===== src/rtl/lc3b_types.sv =====
// lc3b_types: shared types for the LC-3b pipeline hazard controller.
// Register/word types, hazard FSM states and the forwarding hold-register layout.
package lc3b_types;

   typedef logic [2:0]  lc3b_reg;
   typedef logic [15:0] lc3b_word;

   typedef enum logic [1:0] {
      RUN   = 2'd0,
      DWAIT = 2'd1,
      IWAIT = 2'd2,
      LUBUB = 2'd3
   } hazard_state_t;

   // hold register: {valid[19], dest[18:16], data[15:0]}
   localparam int HOLD_W      = 20;
   localparam int HOLD_VLD    = 19;
   localparam int HOLD_DST_HI = 18;
   localparam int HOLD_DST_LO = 16;
   localparam int HOLD_DAT_HI = 15;

   typedef struct packed {
      logic     valid;
      lc3b_reg  dest;
      lc3b_word data;
   } hold_t;

   localparam int              CNT_W   = 16;
   localparam logic [CNT_W-1:0] CNT_MAX = '1;

endpackage


===== src/rtl/lu_detect.sv =====
// lu_detect: load-use comparator between the ID/EX load and IF/ID sources.
// Ports: i_is_load, i_dest, i_src1/2, i_use1/2 in; o_hazard out.
module lu_detect
   import lc3b_types::*;
(
   input  logic    i_is_load,
   input  lc3b_reg i_dest,
   input  lc3b_reg i_src1,
   input  lc3b_reg i_src2,
   input  logic    i_use1,
   input  logic    i_use2,
   output logic    o_hazard
);

   logic w_hit1;
   logic w_hit2;

   assign w_hit1   = i_use1 && (i_src1 == i_dest);
   assign w_hit2   = i_use2 && (i_src2 == i_dest);
   assign o_hazard = i_is_load && (w_hit1 || w_hit2);

endmodule


===== src/rtl/hazard_ctrl.sv =====
// hazard_ctrl: pipeline stall/bubble/flush control for the LC-3b core.
// In: clk, rst_n, cache handshakes, load-use operands, MEM/WB writeback, br_taken.
// Out: load_* enables, bubble_idex, flush, hold_reg_out, stall_cnt.
module hazard_ctrl
   import lc3b_types::*;
(
   input  logic              clk,
   input  logic              rst_n,
   input  logic              icache_resp,
   input  logic              dcache_req,
   input  logic              dcache_resp,
   input  logic              idex_is_load,
   input  lc3b_reg           idex_dest,
   input  lc3b_reg           ifid_src1,
   input  lc3b_reg           ifid_src2,
   input  logic              ifid_use1,
   input  logic              ifid_use2,
   input  logic              mewb_ld_dest,
   input  lc3b_reg           mewb_dest,
   input  lc3b_word          mewb_data,
   input  logic              br_taken,
   output logic              load_pc,
   output logic              load_ifid,
   output logic              load_idex,
   output logic              load_exme,
   output logic              load_mewb,
   output logic              bubble_idex,
   output logic              flush,
   output logic [HOLD_W-1:0] hold_reg_out,
   output logic [CNT_W-1:0]  stall_cnt
);

   hazard_state_t    r_state;
   hazard_state_t    w_next;
   hold_t            r_hold;
   logic [CNT_W-1:0] r_cnt;

   logic w_lu;
   logic w_dstall;
   logic w_front;
   logic w_back;

   lu_detect u_lu (
      .i_is_load (idex_is_load),
      .i_dest    (idex_dest),
      .i_src1    (ifid_src1),
      .i_src2    (ifid_src2),
      .i_use1    (ifid_use1),
      .i_use2    (ifid_use2),
      .o_hazard  (w_lu)
   );

   // Once waiting on the dcache only the response matters.
   assign w_dstall = (r_state == DWAIT) ? !dcache_resp
                                        : (dcache_req && !dcache_resp);

   always_ff @(posedge clk or negedge rst_n) begin
      if (!rst_n) r_state <= RUN;
      else        r_state <= w_next;
   end

   always_comb begin
      w_next = RUN;
      unique case (r_state)
         RUN: begin
            if (w_dstall)              w_next = DWAIT;
            else if (!icache_resp)     w_next = IWAIT;
            else if (w_lu && !br_taken) w_next = LUBUB;
            else                       w_next = RUN;
         end
         DWAIT: w_next = dcache_resp ? RUN : DWAIT;
         IWAIT: begin
            if (w_dstall)          w_next = DWAIT;
            else if (!icache_resp) w_next = IWAIT;
            else                   w_next = RUN;
         end
         LUBUB: w_next = RUN;
         default: w_next = RUN;
      endcase
   end

   // A taken branch squashes the dependent instruction, so the
   // load-use stall is dropped entirely when br_taken is high.
   always_comb begin
      w_front     = 1'b1;
      w_back      = 1'b1;
      bubble_idex = 1'b0;
      flush       = 1'b0;
      if (w_dstall) begin
         w_front = 1'b0;
         w_back  = 1'b0;
      end else if (r_state == DWAIT) begin
         flush = br_taken;
      end else if (!icache_resp) begin
         w_front     = 1'b0;
         bubble_idex = 1'b1;
         flush       = br_taken;
      end else if (r_state == RUN && w_lu && !br_taken) begin
         w_front     = 1'b0;
         bubble_idex = 1'b1;
      end else begin
         flush = br_taken;
      end
   end

   assign load_pc   = w_front;
   assign load_ifid = w_front;
   assign load_idex = w_back;
   assign load_exme = w_back;
   assign load_mewb = w_back;

   // Writeback captured while ID/EX is frozen so it can still be forwarded.
   always_ff @(posedge clk or negedge rst_n) begin
      if (!rst_n) begin
         r_hold <= '0;
      end else if (!w_back) begin
         if (mewb_ld_dest) r_hold <= {1'b1, mewb_dest, mewb_data};
      end else begin
         r_hold.valid <= 1'b0;
      end
   end

   always_ff @(posedge clk or negedge rst_n) begin
      if (!rst_n)                          r_cnt <= '0;
      else if (!w_front && r_cnt != CNT_MAX) r_cnt <= r_cnt + 16'd1;
   end

   assign hold_reg_out = r_hold;
   assign stall_cnt    = r_cnt;

endmodule

===== config.mk =====
export PLATFORM = ihp-sg13g2
export DESIGN_NAME = hazard_ctrl
export DESIGN_NICKNAME = d
export VERILOG_FILES = /design/src/rtl/lc3b_types.sv /design/src/rtl/lu_detect.sv /design/src/rtl/hazard_ctrl.sv
export SDC_FILE = /design/constraint.sdc
export NUM_CORES = 1
export LEC_CHECK = 0
export BUFFER_PORTS_ARGS = -buffer_cell sg13g2_buf_2
export CELL_PAD_IN_SITES_DETAIL_PLACEMENT = 2
export CELL_PAD_IN_SITES_GLOBAL_PLACEMENT = 2
export CORE_MARGIN = 25
export CORE_UTILIZATION = 29
export CTS_BUF_LIST = sg13g2_buf_4 sg13g2_buf_8
export CTS_CLUSTER_DIAMETER = 100
export DETAILED_ROUTE_END_ITERATION = 16
export MAX_ROUTING_LAYER = Metal4
export PLACE_DENSITY_LB_ADDON = 0.1
export REMOVE_ABC_BUFFERS = 1
export SYNTH_ARGS = -nofsm -noshare
export SYNTH_HDL_FRONTEND = slang
export SYNTH_SLANG_ARGS = --single-unit

===== constraint.sdc =====
create_clock -name clk -period 1.2 [get_ports clk]
set_input_delay 0.18 -clock clk [delete_from_list [all_inputs] [get_ports clk]]
set_output_delay 0.18 -clock clk [all_outputs]
set_load 0.05 [all_outputs]

### Word-level counts from Yosys, hierarchy flattened

Index checks and enable logic that the tools add are counted.

* register bits: 38
* input port bits: 38
* output and inout port bits: 43
* word-level logic and storage cells: 50

* add/subtract/negate cells: 1
* equal/unequal tests: 7
* multiplexer cells: 23
* reductions and logical operators: 14

Operator list (count)
* two-way mux 20 bit: 1
* adder 16 x 1 -> 16 bit, second input constant: 1
* two-way mux 1 bit: 16
* != test 16 bit, second input constant: 1
* two-way mux 2 bit: 5
* logical AND 1 bit: 8
* case mux 2 bit (4 select lines): 1
* equality test 3 bit: 2
* equality test 2 bit, second input constant: 2
* zero test 1 bit: 3
* equality test 2 x 1 -> 1 bit, second input constant: 1
* zero test 2 bit: 1
* != test 2 bit, second input constant: 1
* AND reduction 2 bit: 1
* logical OR 1 bit: 1

### Longest topological paths before layout

Gate-level depths: netlist (run 1).

* depth in word-level cells: 12
* mapped depth: 8
* depth with buffers taken out: 6

### By module

From an unflattened synthesis (run 1), not the netlist that was laid out.

* cells, all modules: 149
* area total of the unflattened synthesis: 3189.6 um2

By module, submodules not included
* hazard_ctrl: instances 1, cells an instance 139, area an instance 3066.3 um2, seq. area each 1861.6 um2
* lu_detect: instances 1, cells an instance 10, area an instance 123.4 um2, seq. area each 0.0 um2

### Worst setup path after synthesis (run 1)

Ideal clock, no wire load.

* kind: register to output
* start point: register r_state[0]
* end point: output port load_pc
* arrival time: 1.388 ns
* data required time: 1.020 ns
* path slack: -0.368 ns
* stages on the path, launching flop included: 9
* cells stage by stage: dfrbpq_1 -> nor2b_1 -> o21ai_1 -> buf_1 -> nand2_1 -> or2_1 -> buf_1 -> inv_1 -> buf_1

* cells in the longest elaborated chain, start to end: 7

RTL lines
* start: declaration: RTL line hazard_ctrl.sv:33 `hazard_state_t r_state;`
* start signal: assignment: RTL line hazard_ctrl.sv:59 `else r_state <= w_next;`
* zero test 2 bit: RTL line hazard_ctrl.sv:98 `end else if (r_state == RUN && w_lu && !br_taken) begin`
* logical AND 1 bit (2 in series): RTL line hazard_ctrl.sv:98
* two-way mux 1 bit: RTL line hazard_ctrl.sv:98
* two-way mux 1 bit: RTL line hazard_ctrl.sv:94 `end else if (!icache_resp) begin`
* two-way mux 1 bit: RTL line hazard_ctrl.sv:92 `end else if (r_state == DWAIT) begin`
* two-way mux 1 bit (*): RTL line hazard_ctrl.sv:89 `if (w_dstall) begin`
* end: declaration: RTL line hazard_ctrl.sv:22 `output logic load_pc,`

Every way passes the cells marked *; elsewhere a longest branch is shown, timed or not.

### Worst setup path after layout (run 1)

* start point: register r_state[0]
* end point: output port load_exme

* cells in the longest elaborated chain, start to end: 3

RTL lines
* equality test 2 x 1 -> 1 bit: RTL line hazard_ctrl.sv:54 `assign w_dstall = (r_state == DWAIT) ? !dcache_resp`
* two-way mux 1 bit: RTL line hazard_ctrl.sv:54
* two-way mux 1 bit: RTL line hazard_ctrl.sv:89
* end: declaration: RTL line hazard_ctrl.sv:25 `output logic load_exme,`

No other way between the ends.

==> results.toml, run 1 <==
[status]
outcome = "complete, but fails checks"
failed_checks = "negative setup slack"

[route]
wl_metal3_microns = 3570
vias = 1557
dr.pass1.iters = 4
drt_iter0_markers = 81
detail-route-antenna-nets = 0
dr_wl_metal4_microns = 66
metal2Wirelength_microns = 5500
drc = 0
totalWireLength_microns = 9140
vias_per_cell = 5.26
wl_per_cell_microns = 30.9

[cts]
max-clock-path-buffers = 2
h-tree-depth = 3
cts_tree = "built"
path_clk_slew_ps = 40
cts.sinks = 38
root_buffer = "buf_4"
numCtsBuffers = 9
clk_latency_ps = 230

[pwr]
powerDensity_nw_per_um2 = 889
p_leak_nw = 389
p_switching_mw = 1.30
max-vdd-ir-drop_v = 0.00798
p_seq_share_pct = 52.2
p_int_mw = 2.88
swShare_pct = 31.1
p_clk_share_pct = 13.6
power_mw = 4.17
pwr-share-comb_pct = 34.1

[worst_setup_path]
cp_slowest_cell = "dfrbpq_1"
worstPathRequired_ps = 1020
start_kind = "register"
crit_path_end_kind = "primary output"
critical_path_class = "reg -> out"
startpoint = "r_state[0]"
cp_top_family = "buffers and inverters"
critPathMaxFanout = 5
cp_common_cell = "buf_2"
critical_path_buf_inv_count = 4
worstPathCellList = "nor2b_2 > o21ai_1 > buf_2 > buf_1 > buf_2 > buf_8"
crit_path_max_incr_delay_ps = 190
cp.arrival_ps = 1070
timing.rr.start = "stall_cnt[10]"

[worst_hold_path]
worstHoldStart = "mewb_data[7]"
min_path_type = "in -> reg"

[floorplan]
die_area_sq_um = 23800
io_pins = 81
fp.coreArea_sq_um = 10600
start_util_pct = 29.8
num_rows = 27
die_h_microns = 154
tapCellCount = 0
die-width_microns = 154

[sta]
finClkSkew_ps = 6.42
period_needed_ps = 1250
setup_ws_ps = -46.2
slew_viol_final = 0
tns_ps = -228
finalSetupViolCount = 7
drv_fanout = 0
tightest_slew_ps = 208
max_slew_margin_pct = 91.7
holdWs_ps = 140
period_share_pct = 104
rsz0062_at_grt = "yes"
clock.fmax_mhz = 802
hold_viol = 0

[cells_and_area]
drive_above_1_share_pct = 42.6
diodes = 0
finish.instance_area_sq_um = 4700
instances_no_fill = 296
area_delta_synth_final_pct = 48.8
nets = 334
fin_util_pct = 44.4

[grt]
grt_pass1_wl_microns = 13300
overflow = 0
grt_max_degree = 9
grt_use_total_pct = 7.28
antenna_found_initial = 0
grt_pass1_vias = 1790

[synth]
ys_top_cells_by_count = "dfrbpq_1 (38), mux2_1 (20), xnor2_1 (12), inv_1 (9), nor2_1 (9)"
netlist_instances = 152
yosys.area.top_type_share_pct = 59.0
ys.flop_type = "dfrbpq_1"
seq_area_frac_synth_pct = 59.0
synth_most_common_cell = "dfrbpq_1"
synth_warnings = 1
yosysTopAreaCell = "dfrbpq_1"
ys_ff_latch = 38
synth_cell_types = 26
synth_area_sq_um = 3160
syn_area_per_cell_sq_um = 20.8
synth_area_leaders = "dfrbpq_1 (59%), mux2_1 (12%), xnor2_1 (5.5%)"

[placed_design]
pre_cts_ws_ps = -148
dpl.cell_count = 265
port_buffers = 80
dp_hpwl_microns = 7460
dpl_cell_area_sq_um = 4120
gp_congestion = 0.740

[flow_run]
drv_cap = 0
## power groups by stage
stage | registers [mW] | logic (mW) | clock network [mW]
3_3_place_gp | 2.18 | 1.30 | 0
2_1_floorplan | 2.69 | 0.313 | 0
3_5_place_dp | 2.20 | 1.33 | 0
5_1_grt | 2.20 | 1.53 | 0.649
6_report | 2.18 | 1.42 | 0.570
4_1_cts | 2.18 | 1.39 | 0.592
## layout by cell type, fill, tap and decap left out
master / instances
mux2_1: 20
xnor2_1: 12
dfrbpq_2: 2
o21ai_1: 5
nand4_1: 4
nor2b_2: 1
buf_1: 45
nor2_2: 6
buf_2: 83
and2_1: 1
or2_1: 4
dfrbpq_1: 36
or3_1: 1
a21oi_2: 1
inv_1: 10
a221oi_1: 1
inv_2: 1
a22oi_1: 3
xor2_1: 6
nand3_1: 5
nor4_2: 2
buf_8: 12
and4_1: 1
nand2_2: 2
a21oi_1: 3
nand2_1: 6
nor3_2: 6
buf_4: 10
nand2b_1: 3
nor2_1: 4
## path summary, 6_finish.rpt
| kind | to | slack, ps | cells past startpoint |
|---|---|---|---|
| worst max register to register | stall_cnt[7] | -20 | 7 |
| worst min register to register | hold_reg_out[19] | 310 | 2 |
| worst min-delay path | hold_reg_out[7] | 140 | 2 |
| min in group asynchronous | stall_cnt[6] | 200 | 1 |
| max in group asynchronous | hold_reg_out[4] | 660 | 3 |
| worst max-delay path | load_exme | -50 | 6 |
## state kept, by name, summed over array words and instances, names as in the netlist
register,flops
r_state,2
stall_cnt,16
hold_reg_out,20
## logic make-up after synthesis
kind of cell	Yosys count	synth area share, %
simple gates	46	13.4
flops	38	59.0
mux	20	11.5
xor+xnor	18	8.28
buf+inv	17	3.74
compound gates	13	4.08
## metal layers
metal   global-route usage, %  vias up  part of all wire (%)
Metal2                   14.4      707                    60
Metal3                   7.41       10                    39
Metal1                      -      840                     -
Metal5                      -        -                     0
Metal4                      0        0                  0.72
## layout make-up
| cell class | count | area (sq um) |
|---|---|---|
| clock buffers | 9 | 131 |
| clock inverters | 2 | 10.9 |
| fillers | 701 | 5890 |
| inverters | 9 | 50.8 |
| multi-input cells | 97 | 1260 |
| flip-flops and latches | 38 | 1870 |
| repair buffers | 141 | 1380 |
## repair_timing
action / 4_1_cts / 5_1_grt
pin swaps: 8 / 23
setup buffers: 10 / 12
resized for setup: 19 / 28
hold buffers: 0 / 0
endpoints found under the setup margin: 35 / 33
(Power assumes the default switching activity.)
==> inputs of run 2 (changes only) <==
==> constraint.sdc (replaced) <==
create_clock -name clk -period 1.2 [get_ports clk]
set_input_delay 0.18 -clock clk [delete_from_list [all_inputs] [get_ports clk]]
set_output_delay 0.18 -clock clk [all_outputs]
set_load 0.005 [all_outputs]
==> results.toml, run 2 (synthesized netlist as in run 1, its figures left out) <==
[status]
outcome = "complete, but fails checks"
failed_checks = "negative setup slack"

[grt]
grt_use_total_pct = 7.30
metal2_usage_pct = 14.8
grtUsagemetal4_pct = 0
grt_pass1_wl_microns = 13300
overflow = 0
grt.busiest_layer = "Metal2"
grt_pass1_vias = 1715
metal3_usage_pct = 7.14
grt_max_degree = 9
antenna_found_initial = 0

[worst_setup_path]
worstPathCellList = "nor2b_2 > o21ai_1 > buf_2 > buf_1 > a22oi_1 > nor2_2 > buf_8 > nor4_2 > xor2_1"
reg2reg_slack_ps = -90
cp.arrival_ps = 1390
cp_top_family = "simple AND/OR/NAND/NOR gates"
critPathMaxFanout = 8
cp_slowest_cell = "dfrbpq_2"
crit_path_end_kind = "register"
critical_path_buf_inv_count = 3
worst-path-stages = 9
worstPathRequired_ps = 1310
start_kind = "register"
reg2reg_depth = 9
critical_path_class = "reg -> reg"
crit_path_max_incr_delay_ps = 200

[placed_design]
dpl_cell_area_sq_um = 4100
dpl.cell_count = 262
dp_hpwl_microns = 7340
pre_cts_ws_ps = -166
port_buffers = 80
gp_congestion = 0.738

[sta]
max_slew_margin_pct = 90.9
finClkSkew_ps = 5.14
period_share_pct = 107
hold_viol = 0
setup_ws_ps = -86.2
finalSetupViolCount = 12
clock.fmax_mhz = 777
drv_fanout = 0
holdWs_ps = 143
tightest_slew_ps = 228
rsz0062_at_grt = "yes"
period_needed_ps = 1290
slew_viol_final = 0

[cts]
max-clock-path-buffers = 2
cts_tree = "built"
holdBufCountCts = 0
clk_latency_ps = 230
path_clk_slew_ps = 40
root_buffer = "buf_4"
cts.sinks = 38
h-tree-depth = 3
numCtsBuffers = 9

[cells_and_area]
diodes = 0
final_cell_mix = "buf_2 (87), dfrbpq_1 (36), buf_1 (36)"
largest_reg_flops = 20
fill_cells = 695
final_common_cell = "buf_2"
multi_input_area_sq_um = 1240
regArea_sq_um = 1870
area_delta_synth_final_pct = 48.6
finish.instance_area_sq_um = 4690
drive_above_1_share_pct = 43.3
nets = 327
instances_no_fill = 289
fin_util_pct = 44.3

[flow_run]
drv_cap = 0

[route]
totalWireLength_microns = 9120
metal2Wirelength_microns = 5500
detail-route-antenna-nets = 0
dr.pass1.iters = 4
drc = 0
vias_per_cell = 5.30
wl_per_cell_microns = 31.6
drt_iter0_markers = 54
vias = 1531
wl_metal3_microns = 3480
dr_wl_metal4_microns = 148

[worst_hold_path]
min_path_type = "in -> reg"
holdPathStages = 2

[floorplan]
tapCellCount = 0
io_pins = 81
fp.coreArea_sq_um = 10600
num_rows = 27
die_h_microns = 154
die-width_microns = 154
die_area_sq_um = 23800
start_util_pct = 29.8

[pwr]
powerDensity_nw_per_um2 = 779
p_leak_nw = 392
max-vdd-ir-drop_v = 0.00704
-- run 2: cell types whose count changed in the layout (fill, tap and decap cells not counted), sizes merged --
cell,previous run,this run
buf,150,143
-- run 2: layout make-up --
class,instances,share of cell area (%)
clock buffer,9,2.79
clock inverter,2,0.232
inverter,9,1.35
multi-input combinational,97,26.5
sequential,38,39.8
timing repair buffer,134,29.3
-- run 2: per-layer routing --
layer,up-vias,part of all wire [%]
Metal3,16,38
Metal4,0,1.6
Metal5,-,0
Metal1,821,-
Metal2,694,60
-- run 2: metrics by stage --
step	power, mW	setup TNS, ps
2_1_floorplan	2.51	-3860
3_3_place_gp	2.97	-519
3_5_place_dp	3.02	-2180
4_1_cts	3.61	-341
5_1_grt	3.87	-3820
6_report	3.65	-438
-- run 2: path summary, 6_finish.rpt --
| check | start | to |
|---|---|---|
| setup / recovery | r_state[0] | stall_cnt[7] |
| hold / removal | mewb_dest[0] | hold_reg_out[16] |
| setup reg to reg | r_state[0] | stall_cnt[7] |
| hold reg to reg | hold_reg_out[19] | hold_reg_out[19] |
| max in group asynchronous | rst_n | hold_reg_out[7] |
| min in group asynchronous | rst_n | stall_cnt[8] |
-- run 2: power breakdown --
part | internal [mW] | switching (mW)
logic | 0.486 | 0.419
clock network | 0.280 | 0.289
registers | 2.09 | 0.0904
total | 2.86 | 0.798
-- run 2: what timing repair did --
item | 4_1_cts | 5_1_grt
endpoints found under the setup margin | 28 | 41
setup buffers | 8 | 9
endpoints found under the hold margin | 0 | 0
pin swaps | 7 | 12
resized for setup | 7 | 32
==> inputs of run 3 (changes only) <==
--- a/config.mk
+++ b/config.mk
@@ -9,10 +9,11 @@
 export CELL_PAD_IN_SITES_DETAIL_PLACEMENT = 2
 export CELL_PAD_IN_SITES_GLOBAL_PLACEMENT = 2
 export CORE_MARGIN = 25
-export CORE_UTILIZATION = 29
+export CORE_UTILIZATION = 35
 export CTS_BUF_LIST = sg13g2_buf_4 sg13g2_buf_8
 export CTS_CLUSTER_DIAMETER = 100
 export DETAILED_ROUTE_END_ITERATION = 16
+export GPL_TIMING_DRIVEN = 0
 export MAX_ROUTING_LAYER = Metal4
 export PLACE_DENSITY_LB_ADDON = 0.1
 export REMOVE_ABC_BUFFERS = 1
==> constraint.sdc (replaced) <==
create_clock -name clk -period 1.55 [get_ports clk]
set_input_delay 0.2325 -clock clk [delete_from_list [all_inputs] [get_ports clk]]
set_output_delay 0.2325 -clock clk [all_outputs]
set_load 0.005 [all_outputs]
==> results.toml, run 3 (synthesized netlist as in run 1, its figures left out) <==
[worst_setup_path]
critPathMaxFanout = 8
cp.arrival_ps = 1210
cp_top_family = "simple AND/OR/NAND/NOR gates"
cp_slowest_cell = "dfrbpq_1"
critical_path_buf_inv_count = 3
critical_path_class = "reg -> out"
crit_path_max_incr_delay_ps = 210
worstPathRequired_ps = 1320
crit_path_end_kind = "primary output"
worstPathCellList = "nor2b_2 > o21ai_1 > buf_4 > nand2_1 > or2_2 > inv_1 > buf_2"
start_kind = "register"

[placed_design]
dp_hpwl_microns = 7170
gp_congestion = 0.666
port_buffers = 80
pre_cts_ws_ps = -286
dpl.cell_count = 235

[cts]
numCtsBuffers = 9
root_buffer = "buf_4"
clk_latency_ps = 220
h-tree-depth = 3
max-clock-path-buffers = 2
path_clk_slew_ps = 40
cts_tree = "built"
cts.sinks = 38

[pwr]
power_mw = 2.70
max-vdd-ir-drop_v = 0.00820
p_leak_nw = 292
powerDensity_nw_per_um2 = 660

[cells_and_area]
nets = 288
final_cell_mix = "buf_2 (82), dfrbpq_1 (38), mux2_1 (20)"
instances_no_fill = 250
fin_util_pct = 47.9
final_common_cell = "buf_2"
diodes = 0
area_delta_synth_final_pct = 29.6
drive_above_1_share_pct = 39.6
largest_reg_flops = 20

[grt]
grt_use_total_pct = 7.73
metal3_usage_pct = 8.09
grt_max_degree = 9
grt.busiest_layer = "Metal2"
overflow = 0
grt_pass1_vias = 1560
metal2_usage_pct = 15.0
grt_pass1_wl_microns = 12600
antenna_found_initial = 0
grtUsagemetal4_pct = 0

[sta]
period_needed_ps = 1440
finalSetupViolCount = 0
drv_fanout = 0
slew_viol_final = 0
tightest_slew_ps = 261
setup_ws_ps = 112
max_slew_margin_pct = 89.6
hold_viol = 0
holdWs_ps = 200
finClkSkew_ps = 3.75
period_share_pct = 92.8
clock.fmax_mhz = 696

[floorplan]
start_util_pct = 37.0
die_h_microns = 145
io_pins = 81
tapCellCount = 0
die-width_microns = 145
num_rows = 24
die_area_sq_um = 21000
fp.coreArea_sq_um = 8530

[route]
wl_per_cell_microns = 33.8
drt_iter0_markers = 41
vias_per_cell = 5.49
totalWireLength_microns = 8450
dr.pass1.iters = 4
vias = 1372
detail-route-antenna-nets = 0
drc = 0

[flow_run]
drv_cap = 0

[worst_hold_path]
min_path_type = "in -> reg"

[status]
outcome = "completed"
==> run 3: cell count changes in the layout (fill, tap and decap cells not counted), moves of 3 or more <==
cell,change
nor3_2,-4
buf_16,-3
buf_2,-5
nor3_1,+4
buf_1,-25
buf_8,-8
==> run 3: power by group <==
| group | internal, mW | switching, mW |
|---|---|---|
| clock | 0.216 | 0.218 |
| sequential | 1.62 | 0.115 |
| combinational | 0.297 | 0.236 |
| total | 2.13 | 0.570 |
==> run 3: final timing paths <==
kind	startpoint	end	slack [ps]	cells after the start
max	r_state[0]	load_pc	110	7
min	mewb_data[6]	hold_reg_out[6]	200	2
max reg2reg	stall_cnt[0]	stall_cnt[11]	140	7
min reg2reg	stall_cnt[2]	stall_cnt[2]	300	1
max in group asynchronous	rst_n	stall_cnt[0]	840	3
min in group asynchronous	rst_n	stall_cnt[13]	360	2
==> run 3: worst register-to-register path, stage delays in order (launching register included) <==
cell,delay (ps)
dfrbpq_1,240
nand3_1,120
buf_4,120
nor3_2,210
and4_1,230
o21ai_1,150
nor2_1,120
xnor2_1,110
==> run 3: cell type report <==
type	count	area [sq um]
repair buffers	95	853
flip-flops and latches	38	1860
clock inverters	2	10.9
fillers	560	4450
multi-input cells	97	1180
inverters	9	49.0
clock buffers	9	131
==> run 3: what timing repair did <==
item | 4_1_cts | 5_1_grt
resized for setup | 4 | 3
endpoints found under the setup margin | 16 | 14
pin swaps | 1 | 4
setup buffers | 1 | 4
hold buffers | 0 | 0
==> run 3: metrics by stage <==
step           TNS, ps  cell area, sq um
2_1_floorplan        0              3090
6_report             0              4090
3_3_place_gp     -1690              3810
4_1_cts              0              4040
3_5_place_dp     -2320              3890
5_1_grt          -12.9              4090
==> run 3: routing by layer <==
| metal | wire length (microns) | part of all wire, % | up-vias |
|---|---|---|---|
| Metal3 | 3370 | 40 | 8 |
| Metal2 | 4990 | 59 | 622 |
| Metal4 | 97 | 1.1 | 0 |
| Metal1 | - | - | 742 |
| Metal5 | 0 | 0 | - |
